$ cat config.mk
export PLATFORM = ihp-sg13g2
export DESIGN_NAME = fire_burst_channel
export DESIGN_NICKNAME = d
export VERILOG_FILES = /design/src/rtl/fire_pkg.sv /design/src/rtl/fire_chan_lfsr.sv /design/src/rtl/fire_burst_channel.sv
export SDC_FILE = /design/constraint.sdc
export NUM_CORES = 1
export LEC_CHECK = 0
export ABC_AREA = 0
export ABC_CLOCK_PERIOD_IN_PS = 6150
export BUFFER_PORTS_ARGS = -buffer_cell sg13g2_buf_2
export CAP_MARGIN = 10
export CORE_MARGIN = 25
export CORE_UTILIZATION = 50
export CTS_CLUSTER_DIAMETER = 80
export CTS_CLUSTER_SIZE = 7
export DETAILED_ROUTE_END_ITERATION = 16
export HOLD_SLACK_MARGIN = 0.1
export PLACE_DENSITY_LB_ADDON = 0.08
export REMOVE_ABC_BUFFERS = 1
export SLEW_MARGIN = 20
export SYNTH_ARGS = -nofsm -noshare
export SYNTH_HDL_FRONTEND = slang
export SYNTH_SLANG_ARGS = --single-unit
$ cat constraint.sdc
create_clock -name clk -period 6.15 [get_ports clk]
set_input_delay 1.845 -clock clk [delete_from_list [all_inputs] [get_ports clk]]
set_output_delay 1.845 -clock clk [all_outputs]
set_load 0.03 [all_outputs]
$ cat src/rtl/fire_pkg.sv
// Shared Fire-code constants, mode encodings, channel payload type and burst-mask helper.
package fire_pkg;

  localparam int unsigned N      = 64;
  localparam int unsigned K      = 40;
  localparam int unsigned B      = 8;
  localparam int unsigned SHW    = 7;
  localparam int unsigned CW     = 16;
  localparam int unsigned LFSR_W = 16;

  typedef enum logic [2:0] {
    IDLE   = 3'b000,
    ENCODE = 3'b001,
    DECODE = 3'b010
  } fire_mode_e;

  typedef enum logic {
    EMPTY = 1'b0,
    FULL  = 1'b1
  } chan_state_e;

  // x^16+x^14+x^13+x^11+1 in right-shifting Fibonacci form: taps at bits 0,2,3,5
  localparam logic [LFSR_W-1:0] LFSR_SEED = 16'hACE1;
  localparam logic [LFSR_W-1:0] LFSR_TAPS = 16'h002D;

  typedef struct packed {
    logic [N-1:0] data;
    logic [N-1:0] mask;
  } chan_word_t;

  // Shifts past the top of the codeword fall off; shift >= N yields zero
  function automatic logic [N-1:0] burst_mask(input logic [B-1:0]   pattern,
                                              input logic [SHW-1:0] shift);
    return N'(pattern) << shift;
  endfunction

endpackage

$ cat src/rtl/fire_chan_lfsr.sv
// 16-bit Fibonacci LFSR that advances once per step and resets to the package seed.
module fire_chan_lfsr
  import fire_pkg::*;
(
  input  logic              clk,
  input  logic              rst,
  input  logic              step,
  output logic [LFSR_W-1:0] state
);

  always_ff @(posedge clk or posedge rst) begin
    if (rst) begin
      state <= LFSR_SEED;
    end else if (step) begin
      state <= {^(state & LFSR_TAPS), state[LFSR_W-1:1]};
    end
  end

endmodule

$ cat src/rtl/fire_burst_channel.sv
// Burst-error channel stage: XORs a shifted burst mask into each accepted codeword.
// Optional FIRE_CHAN_LFSR_EN sources pattern/shift from an internal LFSR when cfg_rand=1.
module fire_burst_channel
  import fire_pkg::*;
(
  input  logic           clk,
  input  logic           rst,
  input  logic           in_valid,
  output logic           in_ready,
  input  logic [N-1:0]   in_data,
  input  logic           cfg_enable,
  input  logic [B-1:0]   cfg_pattern,
  input  logic [SHW-1:0] cfg_shift,
  input  logic           cfg_rand,
  output logic           out_valid,
  input  logic           out_ready,
  output logic [N-1:0]   out_data,
  output logic [N-1:0]   out_mask,
  output logic [CW-1:0]  frame_cnt,
  output logic [CW-1:0]  err_cnt
);

  chan_state_e    state;
  chan_state_e    state_next;
  logic           accept;
  logic           emit;
  logic [B-1:0]   pattern_sel;
  logic [SHW-1:0] shift_sel;
  logic [N-1:0]   mask;
  chan_word_t     word_q;

  assign in_ready = (state == EMPTY) || out_ready;
  assign accept   = in_valid && in_ready;
  assign emit     = (state == FULL) && out_ready;

`ifdef FIRE_CHAN_LFSR_EN
  logic [LFSR_W-1:0] lfsr;
  logic [SHW-1:0]    lfsr_shift;
  logic [1:0]        unused_lfsr_hi;

  fire_chan_lfsr u_lfsr (
    .clk   (clk),
    .rst   (rst),
    .step  (accept),
    .state (lfsr)
  );

  assign lfsr_shift     = SHW'(lfsr[13:8]);
  assign unused_lfsr_hi = lfsr[15:14];

  // Clamp keeps the whole random burst inside the codeword
  always_comb begin
    pattern_sel = cfg_pattern;
    shift_sel   = cfg_shift;
    if (cfg_rand) begin
      pattern_sel = lfsr[B-1:0] | B'(1);
      shift_sel   = (lfsr_shift > SHW'(N - B)) ? SHW'(N - B) : lfsr_shift;
    end
  end
`else
  logic unused_rand;

  assign unused_rand = cfg_rand;

  always_comb begin
    pattern_sel = cfg_pattern;
    shift_sel   = cfg_shift;
  end
`endif

  assign mask = cfg_enable ? burst_mask(pattern_sel, shift_sel) : '0;

  always_ff @(posedge clk or posedge rst) begin
    if (rst) begin
      state <= EMPTY;
    end else begin
      state <= state_next;
    end
  end

  always_comb begin
    state_next = state;
    unique case (state)
      EMPTY: if (accept) state_next = FULL;
      FULL:  if (emit && !accept) state_next = EMPTY;
    endcase
  end

  // Payload only loads on accept, so it holds through backpressure and after drain
  always_ff @(posedge clk or posedge rst) begin
    if (rst) begin
      word_q <= '0;
    end else if (accept) begin
      word_q.data <= in_data ^ mask;
      word_q.mask <= mask;
    end
  end

  always_ff @(posedge clk or posedge rst) begin
    if (rst) begin
      frame_cnt <= '0;
      err_cnt   <= '0;
    end else if (accept) begin
      if (frame_cnt != '1) frame_cnt <= frame_cnt + CW'(1);
      if ((mask != '0) && (err_cnt != '1)) err_cnt <= err_cnt + CW'(1);
    end
  end

  assign out_valid = (state == FULL);
  assign out_data  = word_q.data;
  assign out_mask  = word_q.mask;

endmodule

# Word-level counts from Yosys, hierarchy flattened
# Index checks and enable logic that the tools add are counted.
# word_totals
reg_bits,161
latchBits,0
ram_bits,0
romBits,0
input_bits,85
output_inout_bits,162
mem_count,0
# classes
add_sub_neg,2
n_mul,0
n_div,0
order_cmp,0
eq_ne,2
n_shift,1
mux,4
n_bitwise,2
n_reduce_logical,9
# op_table
op,n
64-bit 2-to-1 mux,1
64-bit nonzero test,1
8-bit by 7-bit left shift with 64-bit output,1
64-bit bitwise XOR,1
16-bit by 1-bit adder with 16-bit output (second input constant),2
16-bit inequality test (second input constant),2
1-bit logical AND,4
2-bit AND reduction,2
1-bit 2-to-1 mux,2
1-bit case mux with 2 select lines,1
1-bit zero test,1
1-bit logical OR,1
1-bit NOT,1

# Logic depth before layout (Yosys ltp)
# Gate-level depths: netlist of the first run.
# logic_depth
word_depth,7
depth_mapped,14
mapped_depth_nobuf,9

# Worst setup path after synthesis of the first run
# No wires, ideal clock.
# synth_path
path_kind,input to output
start,in out_ready
end,out in_ready
arrival_time_ns,2.057
required_time_ns,4.305
setup_slack_ns,2.248
stages,1
path_buffers,0
cell_sequence,nand2b_1
# synth_between
elab_chain_cells,1
# synth_lines
item,line_no,source
"start, declared",fire_burst_channel.sv:16,"input logic out_ready,"
1-bit logical OR,fire_burst_channel.sv:32,assign in_ready = (state == EMPTY) || out_ready;
"end, declared",fire_burst_channel.sv:9,"output logic in_ready,"
# Every way passes these cells.

# Worst setup path after layout of the first run
# Same ends and word-level chain as after synthesis.

==> results.toml, run 1 <==
[worst_hold_path]
hold_start = "out_data[27]"
hold_depth = 2
worstHoldPathType = "flop to flop"
hold_path_end = "out_data[27]"

[run_status]
violations = "fanout limit"
outcome = "complete, but fails checks"

[finish]
design_area_um2 = 18600
fillers = 1508
drive_above_1_share = 0.271
diodes = 0
ff_latch_area_um2 = 7890
syn_to_final_growth_pct = 25.1
layout_common_cells = "245 x buf_2, 161 x dfrbpq_1, 127 x nand2_1"
multi_input_area_um2 = 6380
final_common_cell = "buf_2"
nNetsFinal = 1222

[power]
power_density_nw_per_um2 = 168
p_leak_nw = 787
switching_share = 0.208
p_int_mw = 2.47
clkPwrFrac = 0.358
peakVddDrop_mv = 7.08
seq_power_share = 0.512
p_switching_mw = 0.648
p_comb_frac = 0.130

[cts]
clock_sinks = 161
clock_path_buffers = 3
clock_latency_ns = 0.37
postCtsHoldBufs = 0
clkTransAtPathRegs_ns = 0.02
cts_setup_buffers = 0
postCtsResizedCells = 0
cts_tree = "done"
root_buffer = "buf_8"
htree_levels = 5
cts-buffers-inserted = 49

[worst_setup_path]
cp_common_cell = "buf_2"
reg2reg_depth = 10
endpoint_kind = "output pin"
cp.depth = 3
critPathRequiredTime_ns = 4.30
rrSetupSlack_ns = 4.07
worstPathMaxFanout = 4
worstPathCellList = "buf_2, nand2b_1, buf_2"
start_kind = "primary input"
slowest_stage = "buf_2"
cp_num_buf_inv = 2
critical_path_arrival_ns = 2.16
path_delay_family = "buffers and inverters"
cpPeakStageDelay_ns = 0.14
r2r-end = "err_cnt[12]"
crit_type = "primary input to output pin"
r2r_start = "err_cnt[1]"

[logic_synthesis]
synth_cell_types = 32
synth_cells = 818
synth_area_um2 = 14900
yosysSeqAreaShare = 0.531
synth_top_area_share = 0.531
synth-seq-cells = 161
avgSynthCellArea_um2 = 18.2
yosys_warnings = 1
yosys-top-cells-area = "dfrbpq_1 53%, mux2_1 6.8%, o21ai_1 6.3%, nand2_1 6.2%, xnor2_1 5.5%"
yosysTopAreaCell = "dfrbpq_1"

[routing]
wl_metal4_um = 398
drc_errors = 0
vias = 6661
first_pass_iters = 4
vias_per_cell = 5.86
drtIter0Drc = 320
wl_metal2_mm = 17.6
routed.top_layer = "Metal4"
avgRoutedWirePerCell_um = 31.1
wl_metal3_mm = 17.3
ant_nets = 0
totalWireLength_mm = 35.3

[sta]
setup_violations = 0
slew_violations = 0
drv_fanout = 1
hold_viol_final = 0
tightest_slew_ns = 0.436
fin_crit_sh = 0.651
fin_ws_ns = 2.15
fin_crit_ns = 4.00
skew_ns = 0.00454
max_slew_margin = 0.826
setup_tns_ns = 0
fmax_mhz = 250
rsz0062_at_grt = "no"

[placement]
numPortBuffers = 245
post-place-ws_ns = 1.84
gp_congestion = 0.568
postPlaceCellArea_um2 = 17100
place_hpwl_mm = 28.7

[global_route]
grt_first_pass_wirelength_mm = 51.1
antenna_found_initial = 0
grt_overflow = 0
grt_max_degree = 17
track_usage = 0.0930
grt_pass1_vias = 6988

[floorplanning]
die_x_um = 222
fp.dieArea_um2 = 49500
fp-row-count = 45
chipHeight_um = 222
io_pins = 247
nWellTaps = 0
fp.coreArea_um2 = 29200
initial_core_util = 0.509

[flow_run]
max-cap-violations = 0
[metal layers]
metal   up-vias  track usage
Metal4        0            0
Metal2     3060        0.215
Metal3       76        0.162
Metal1     3525            -
Metal5        -            0
[power by group through the flow]
| stage | clock network (mW) | registers, mW | logic (mW) |
|---|---|---|---|
| after floorplan | 0 | 1.71 | 0.152 |
| after global placement | 0 | 1.61 | 0.403 |
| after detailed placement | 0 | 1.61 | 0.407 |
| after CTS | 1.13 | 1.60 | 0.408 |
| after global routing | 1.17 | 1.61 | 0.434 |
| final | 1.12 | 1.60 | 0.404 |
[synthesized netlist by cell type]
cell type	n
nor2_1	66
nor3_1	5
nand3_1	13
a21oi_1	14
mux4_1	3
nand4_1	8
nor3_2	6
and2_1	24
buf_2	8
and3_1	5
nor2b_1	9
buf_1	35
buf_16	2
buf_4	3
nor2_2	3
nor4_2	4
nand2_1	127
xnor2_1	56
nor4_1	6
buf_8	3
mux2_2	1
a221oi_1	3
a21o_1	5
dfrbpq_1	161
mux2_1	56
nand2b_1	18
a22oi_1	17
o21ai_1	103
and4_1	5
xor2_1	34
nand3b_1	3
inv_1	12
[how the worst max path moves through the flow]
stage / slack [ns] / startpoint / end
floorplan: 1.10 / out_ready / err_cnt[11]
global placement: 1.85 / cfg_shift[0] / err_cnt[13]
detailed placement: 1.84 / cfg_shift[0] / err_cnt[13]
CTS: 2.15 / out_ready / in_ready
global route: 2.02 / cfg_shift[0] / err_cnt[13]
finish: 2.15 / out_ready / in_ready
[layout make-up]
type,instances,area share
inverters,12,0.00351
multi-input cells,594,0.343
repair buffers,319,0.148
flip-flops and latches,161,0.424
clock inverters,1,0.000293
clock buffers,49,0.0809
[metrics by stage]
step	instances	hold slack [ns]	power, mW	utilization
2_1_floorplan	767	0.353	1.86	-
3_3_place_gp	1086	0.270	2.01	0.585
3_5_place_dp	1086	0.275	2.02	0.585
4_1_cts	1136	0.282	3.13	0.636
5_1_grt	1136	0.291	3.21	0.636
6_report	1136	0.277	3.12	0.636
[state kept, by name (all words and copies together), names as in the netlist]
register,cells
err_cnt,16
frame_cnt,16
out_data,64
out_mask,64
out_valid,1
[kinds of logic (layout without fill, tap and decap cells)]
logic type	Yosys count	count (layout)	synth area share
flip-flops	161	161	0.531
XOR/XNOR	90	90	0.0879
multiplexers	60	60	0.0774
buffers and inverters	63	381	0.0402
AO/OA/AOI/OAI	142	142	0.0910
AND/OR/NAND/NOR	302	302	0.173
[tightest hold or removal path, cell delays in order, from the launching register on]
cell      delay (ns)
dfrbpq_1        0.17
nand2_1         0.03
o21ai_1         0.04
Note: power is estimated with default switching activity, not from simulation.
==> inputs of run 2 (changes only) <==
--- a/config.mk
+++ b/config.mk
@@ -6,7 +6,7 @@
 export NUM_CORES = 1
 export LEC_CHECK = 0
 export ABC_AREA = 0
-export ABC_CLOCK_PERIOD_IN_PS = 6150
+export ABC_CLOCK_PERIOD_IN_PS = 3900
 export BUFFER_PORTS_ARGS = -buffer_cell sg13g2_buf_2
 export CAP_MARGIN = 10
 export CORE_MARGIN = 25
==> constraint.sdc (replaced) <==
create_clock -name clk -period 3.9 [get_ports clk]
set_input_delay 1.17 -clock clk [delete_from_list [all_inputs] [get_ports clk]]
set_output_delay 1.17 -clock clk [all_outputs]
set_load 0.03 [all_outputs]
==> results.toml, run 2 (same netlist as run 1, synthesis figures left out) <==
[routing]
ant_nets = 0
avgRoutedWirePerCell_um = 30.8
wl_metal3_mm = 16.9
totalWireLength_mm = 35.1
first_pass_iters = 4
wl_metal2_mm = 17.6
vias = 6608
drtIter0Drc = 329
vias_per_cell = 5.79
wl_metal4_um = 629
routed.top_layer = "Metal5"
drc_errors = 0

[worst_setup_path]
r2r-end = "err_cnt[13]"
endpoint_kind = "flop"
start_kind = "primary input"
r2r_start = "err_cnt[1]"
reg2reg_depth = 10
rrSetupSlack_ns = 1.85
slowest_stage = "and4_1"
cpPeakStageDelay_ns = 0.38
cp_num_buf_inv = 4
worstPathMaxFanout = 8
critical_path_arrival_ns = 3.35
critPathRequiredTime_ns = 4.14
startpoint = "cfg_shift[1]"
worstPathCellList = "buf_2, buf_1, buf_1, mux4_1, a22oi_1, nand2b_1, o21ai_1, nand3_1, nor4_1, and4_1, buf_2, nor4_1, xor2_1"
crit_type = "primary input to flop"
path_delay_family = "simple AND/OR/NAND/NOR gates"

[finish]
nNetsFinal = 1228
final_common_cell = "buf_2"
fin_cells = 1142
syn_to_final_growth_pct = 25.5
layout_common_cells = "250 x buf_2, 161 x dfrbpq_1, 127 x nand2_1"
fillers = 1455
diodes = 0
drive_above_1_share = 0.274
design_area_um2 = 18700

[sta]
setup_violations = 0
rsz0062_at_grt = "no"
fmax_mhz = 322
fin_crit_ns = 3.11
fin_crit_sh = 0.797
max_slew_margin = 0.859
hold_viol_final = 0
skew_ns = 0.00629
slew_violations = 0
tightest_slew_ns = 0.352
hold_ws_ns = 0.278
drv_fanout = 1

[placement]
postPlaceCellArea_um2 = 17100
dp.cells = 1092
numPortBuffers = 245
place_hpwl_mm = 28.7
gp_congestion = 0.577

[cts]
postCtsResizedCells = 0
cts_tree = "done"
cts-buffers-inserted = 49
clock_path_buffers = 3
cts_setup_buffers = 0
postCtsHoldBufs = 0
clock_sinks = 161
root_buffer = "buf_8"
clock_latency_ns = 0.37
clkTransAtPathRegs_ns = 0.03
htree_levels = 5

[global_route]
grt_pass1_vias = 6948
antenna_found_initial = 0
grt_overflow = 0
track_usage = 0.0922
grt_max_degree = 17
grt_first_pass_wirelength_mm = 50.7

[flow_run]
max-cap-violations = 0

[power]
power_density_nw_per_um2 = 263
peakVddDrop_mv = 5.28
total_power_mw = 4.91
p_leak_nw = 795

[floorplanning]
nWellTaps = 0
fp-row-count = 45
fp.coreArea_um2 = 29200
die_x_um = 222
io_pins = 247
chipHeight_um = 222
initial_core_util = 0.509
fp.dieArea_um2 = 49500

[run_status]
outcome = "complete, but fails checks"
violations = "fanout limit"

[worst_hold_path]
worstHoldPathType = "flop to flop"
hold_path_end = "out_data[12]"
hold_start = "out_data[12]"
hold_depth = 2
[run 2: cell count changes in the layout (fill, tap and decap cells not counted)]
cell   before  now
buf_2     245  250
buf_1      74   75
[run 2: worst reg2reg max path, delay by kind of cell (launching register included)]
family                 cells  stage delay [ns]
flip-flops                 1             0.20
AND/OR/NAND/NOR            8             1.41
multiplexers               1             0.09
buffers and inverters      1             0.24
[run 2: final cells by class]
type / count / area [um^2] / area share
clock buffers: 49 / 1500 / 0.0806
clock inverters: 1 / 5.44 / 0.000292
repair buffers: 325 / 2810 / 0.151
flip-flops and latches: 161 / 7890 / 0.423
multi-input cells: 594 / 6380 / 0.342
inverters: 12 / 65.3 / 0.00350
[run 2: where the power goes]
part           total, mW  switching [mW]  internal (mW)
clock network       1.75           0.538           1.22
registers           2.52          0.0735           2.45
logic              0.634           0.400          0.234
total               4.91            1.01           3.90
[run 2: how the worst max path moves through the flow]
stage                        to  cells after the start
floorplan           err_cnt[11]                      4
global placement     err_cnt[6]                     13
detailed placement   err_cnt[6]                     13
CTS                  err_cnt[6]                     13
global route         err_cnt[6]                     13
finish               err_cnt[6]                     13
[run 2: per-stage QoR]
step	setup WS (ns)	TNS, ns	utilization
3_5_place_dp	0.413	0	0.587
4_1_cts	0.804	0	0.638
3_3_place_gp	0.448	0	0.587
6_report	0.792	0	0.638
2_1_floorplan	-0.475	-68.63	-
5_1_grt	0.602	0	0.638
[run 2: per-layer routing]
layer / vias up / track usage
Metal2: 2962 / 0.213
Metal1: 3544 / -
Metal5: - / 0
Metal3: 100 / 0.161
Metal4: 2 / 0.000538
==> inputs of run 3 (changes only) <==
--- a/config.mk
+++ b/config.mk
@@ -6,11 +6,11 @@
 export NUM_CORES = 1
 export LEC_CHECK = 0
 export ABC_AREA = 0
-export ABC_CLOCK_PERIOD_IN_PS = 3900
+export ABC_CLOCK_PERIOD_IN_PS = 2600
 export BUFFER_PORTS_ARGS = -buffer_cell sg13g2_buf_2
 export CAP_MARGIN = 10
 export CORE_MARGIN = 25
-export CORE_UTILIZATION = 50
+export CORE_UTILIZATION = 48
 export CTS_CLUSTER_DIAMETER = 80
 export CTS_CLUSTER_SIZE = 7
 export DETAILED_ROUTE_END_ITERATION = 16
==> constraint.sdc (replaced) <==
create_clock -name clk -period 2.6 [get_ports clk]
set_input_delay 0.78 -clock clk [delete_from_list [all_inputs] [get_ports clk]]
set_output_delay 0.78 -clock clk [all_outputs]
set_load 0.03 [all_outputs]
==> results.toml, run 3 (same netlist as run 1, synthesis figures left out) <==
[sta]
fin_crit_ns = 2.29
tightest_slew_ns = 0.318
setup_violations = 0
rsz0062_at_grt = "no"
slew_violations = 0
drv_fanout = 1
hold_viol_final = 0
hold_ws_ns = 0.277
fmax_mhz = 437
skew_ns = 0.0202
fin_ws_ns = 0.309
max_slew_margin = 0.873
fin_crit_sh = 0.881

[cts]
htree_levels = 5
clock_latency_ns = 0.38
clkTransAtPathRegs_ns = 0.03
cts_setup_buffers = 0
cts_tree = "done"
cts-buffers-inserted = 49
root_buffer = "buf_8"
clock_sinks = 161
postCtsResizedCells = 0
postCtsHoldBufs = 0
clock_path_buffers = 3

[worst_setup_path]
critical_path_arrival_ns = 2.56
r2r-end = "err_cnt[3]"
critPathRequiredTime_ns = 2.87
endpoint_kind = "flop"
rrSetupSlack_ns = 0.56
worstPathMaxFanout = 8
r2r_start = "err_cnt[1]"
start_kind = "primary input"
crit_type = "primary input to flop"
reg2reg_depth = 10

[placement]
post-place-ws_ns = -0.0474
numPortBuffers = 245
place_hpwl_mm = 29.8
gp_congestion = 0.586

[floorplanning]
chipHeight_um = 226
fp-row-count = 46
nWellTaps = 0
initial_core_util = 0.488
fp.coreArea_um2 = 30500
die_x_um = 226
fp.dieArea_um2 = 51100
io_pins = 247

[routing]
wl_metal3_mm = 17.6
vias = 6868
avgRoutedWirePerCell_um = 30.3
totalWireLength_mm = 36.4
first_pass_iters = 4
ant_nets = 0
wl_metal4_um = 622
drtIter0Drc = 305
drc_errors = 0
wl_metal2_mm = 18.1
vias_per_cell = 5.72

[finish]
syn_to_final_growth_pct = 29.4
drive_above_1_share = 0.276
diodes = 0
final_core_util = 0.631
final_common_cell = "buf_2"
layout_common_cells = "260 x buf_2, 161 x dfrbpq_1, 127 x nand2_1"
nNetsFinal = 1286

[run_status]
outcome = "complete, but fails checks"
violations = "fanout limit"

[global_route]
grt_first_pass_wirelength_mm = 53.1
grt_overflow = 0
antenna_found_initial = 0
grt_max_degree = 17
grt_pass1_vias = 7182
track_usage = 0.0934

[power]
power_density_nw_per_um2 = 387
peakVddDrop_mv = 5.14
total_power_mw = 7.45
p_leak_nw = 835

[worst_hold_path]
hold_start = "out_data[59]"
hold_path_end = "out_data[59]"
hold_depth = 2
worstHoldPathType = "flop to flop"

[flow_run]
max-cap-violations = 0
run 3: how the worst max path moves through the flow:
| stage | endpoint | slack (ns) | start | depth (start not counted) |
|---|---|---|---|---|
| 2_1_floorplan | err_cnt[11] | -1.38 | out_ready | 4 |
| 3_3_place_gp | err_cnt[13] | -0.05 | cfg_shift[1] | 12 |
| 3_5_place_dp | err_cnt[13] | -0.05 | cfg_shift[1] | 13 |
| 4_1_cts | err_cnt[13] | 0.35 | cfg_shift[1] | 12 |
| 5_1_grt | err_cnt[4] | 0.30 | cfg_shift[1] | 13 |
| 6_report | err_cnt[13] | 0.31 | cfg_shift[1] | 12 |
run 3: layout make-up:
type                       count  area (um^2)
fill                        1562        11200
sequential                   161         7890
multi-input combinational    594         6380
timing repair buffer         383         3390
clock buffer                  49         1500
inverter                      12         65.3
clock inverter                 1         5.44
run 3: worst max-delay path, stage by stage:
cell and delay, ns:
buf_2 0.07, buf_8 0.08, mux2_1 0.19, mux4_1 0.26, mux2_1 0.18, nor3_1 0.13, nand4_1 0.19, o21ai_1 0.13
and4_1 0.20, buf_8 0.11, nand3b_1 0.08, mux2_1 0.16
run 3: metal layers:
layer / up-vias / share of wire / track usage
Metal1: 3664 / - / -
Metal5: - / 0.0014 / 0
Metal3: 101 / 0.48 / 0.163
Metal2: 3098 / 0.50 / 0.216
Metal4: 5 / 0.017 / 0.000171
run 3: power breakdown:
group | switching [mW] | internal (mW)
sequential | 0.109 | 3.67
combinational | 0.621 | 0.397
clock | 0.824 | 1.83
total | 1.55 | 5.89
run 3: per-stage QoR:
step                cells  instance area [um^2]  setup TNS [ns]
floorplan             767                 14300         -299.80
global placement     1150                 17700          -0.285
detailed placement   1150                 17700          -0.291
CTS                  1200                 19200               0
global route         1200                 19200               0
finish               1200                 19200               0
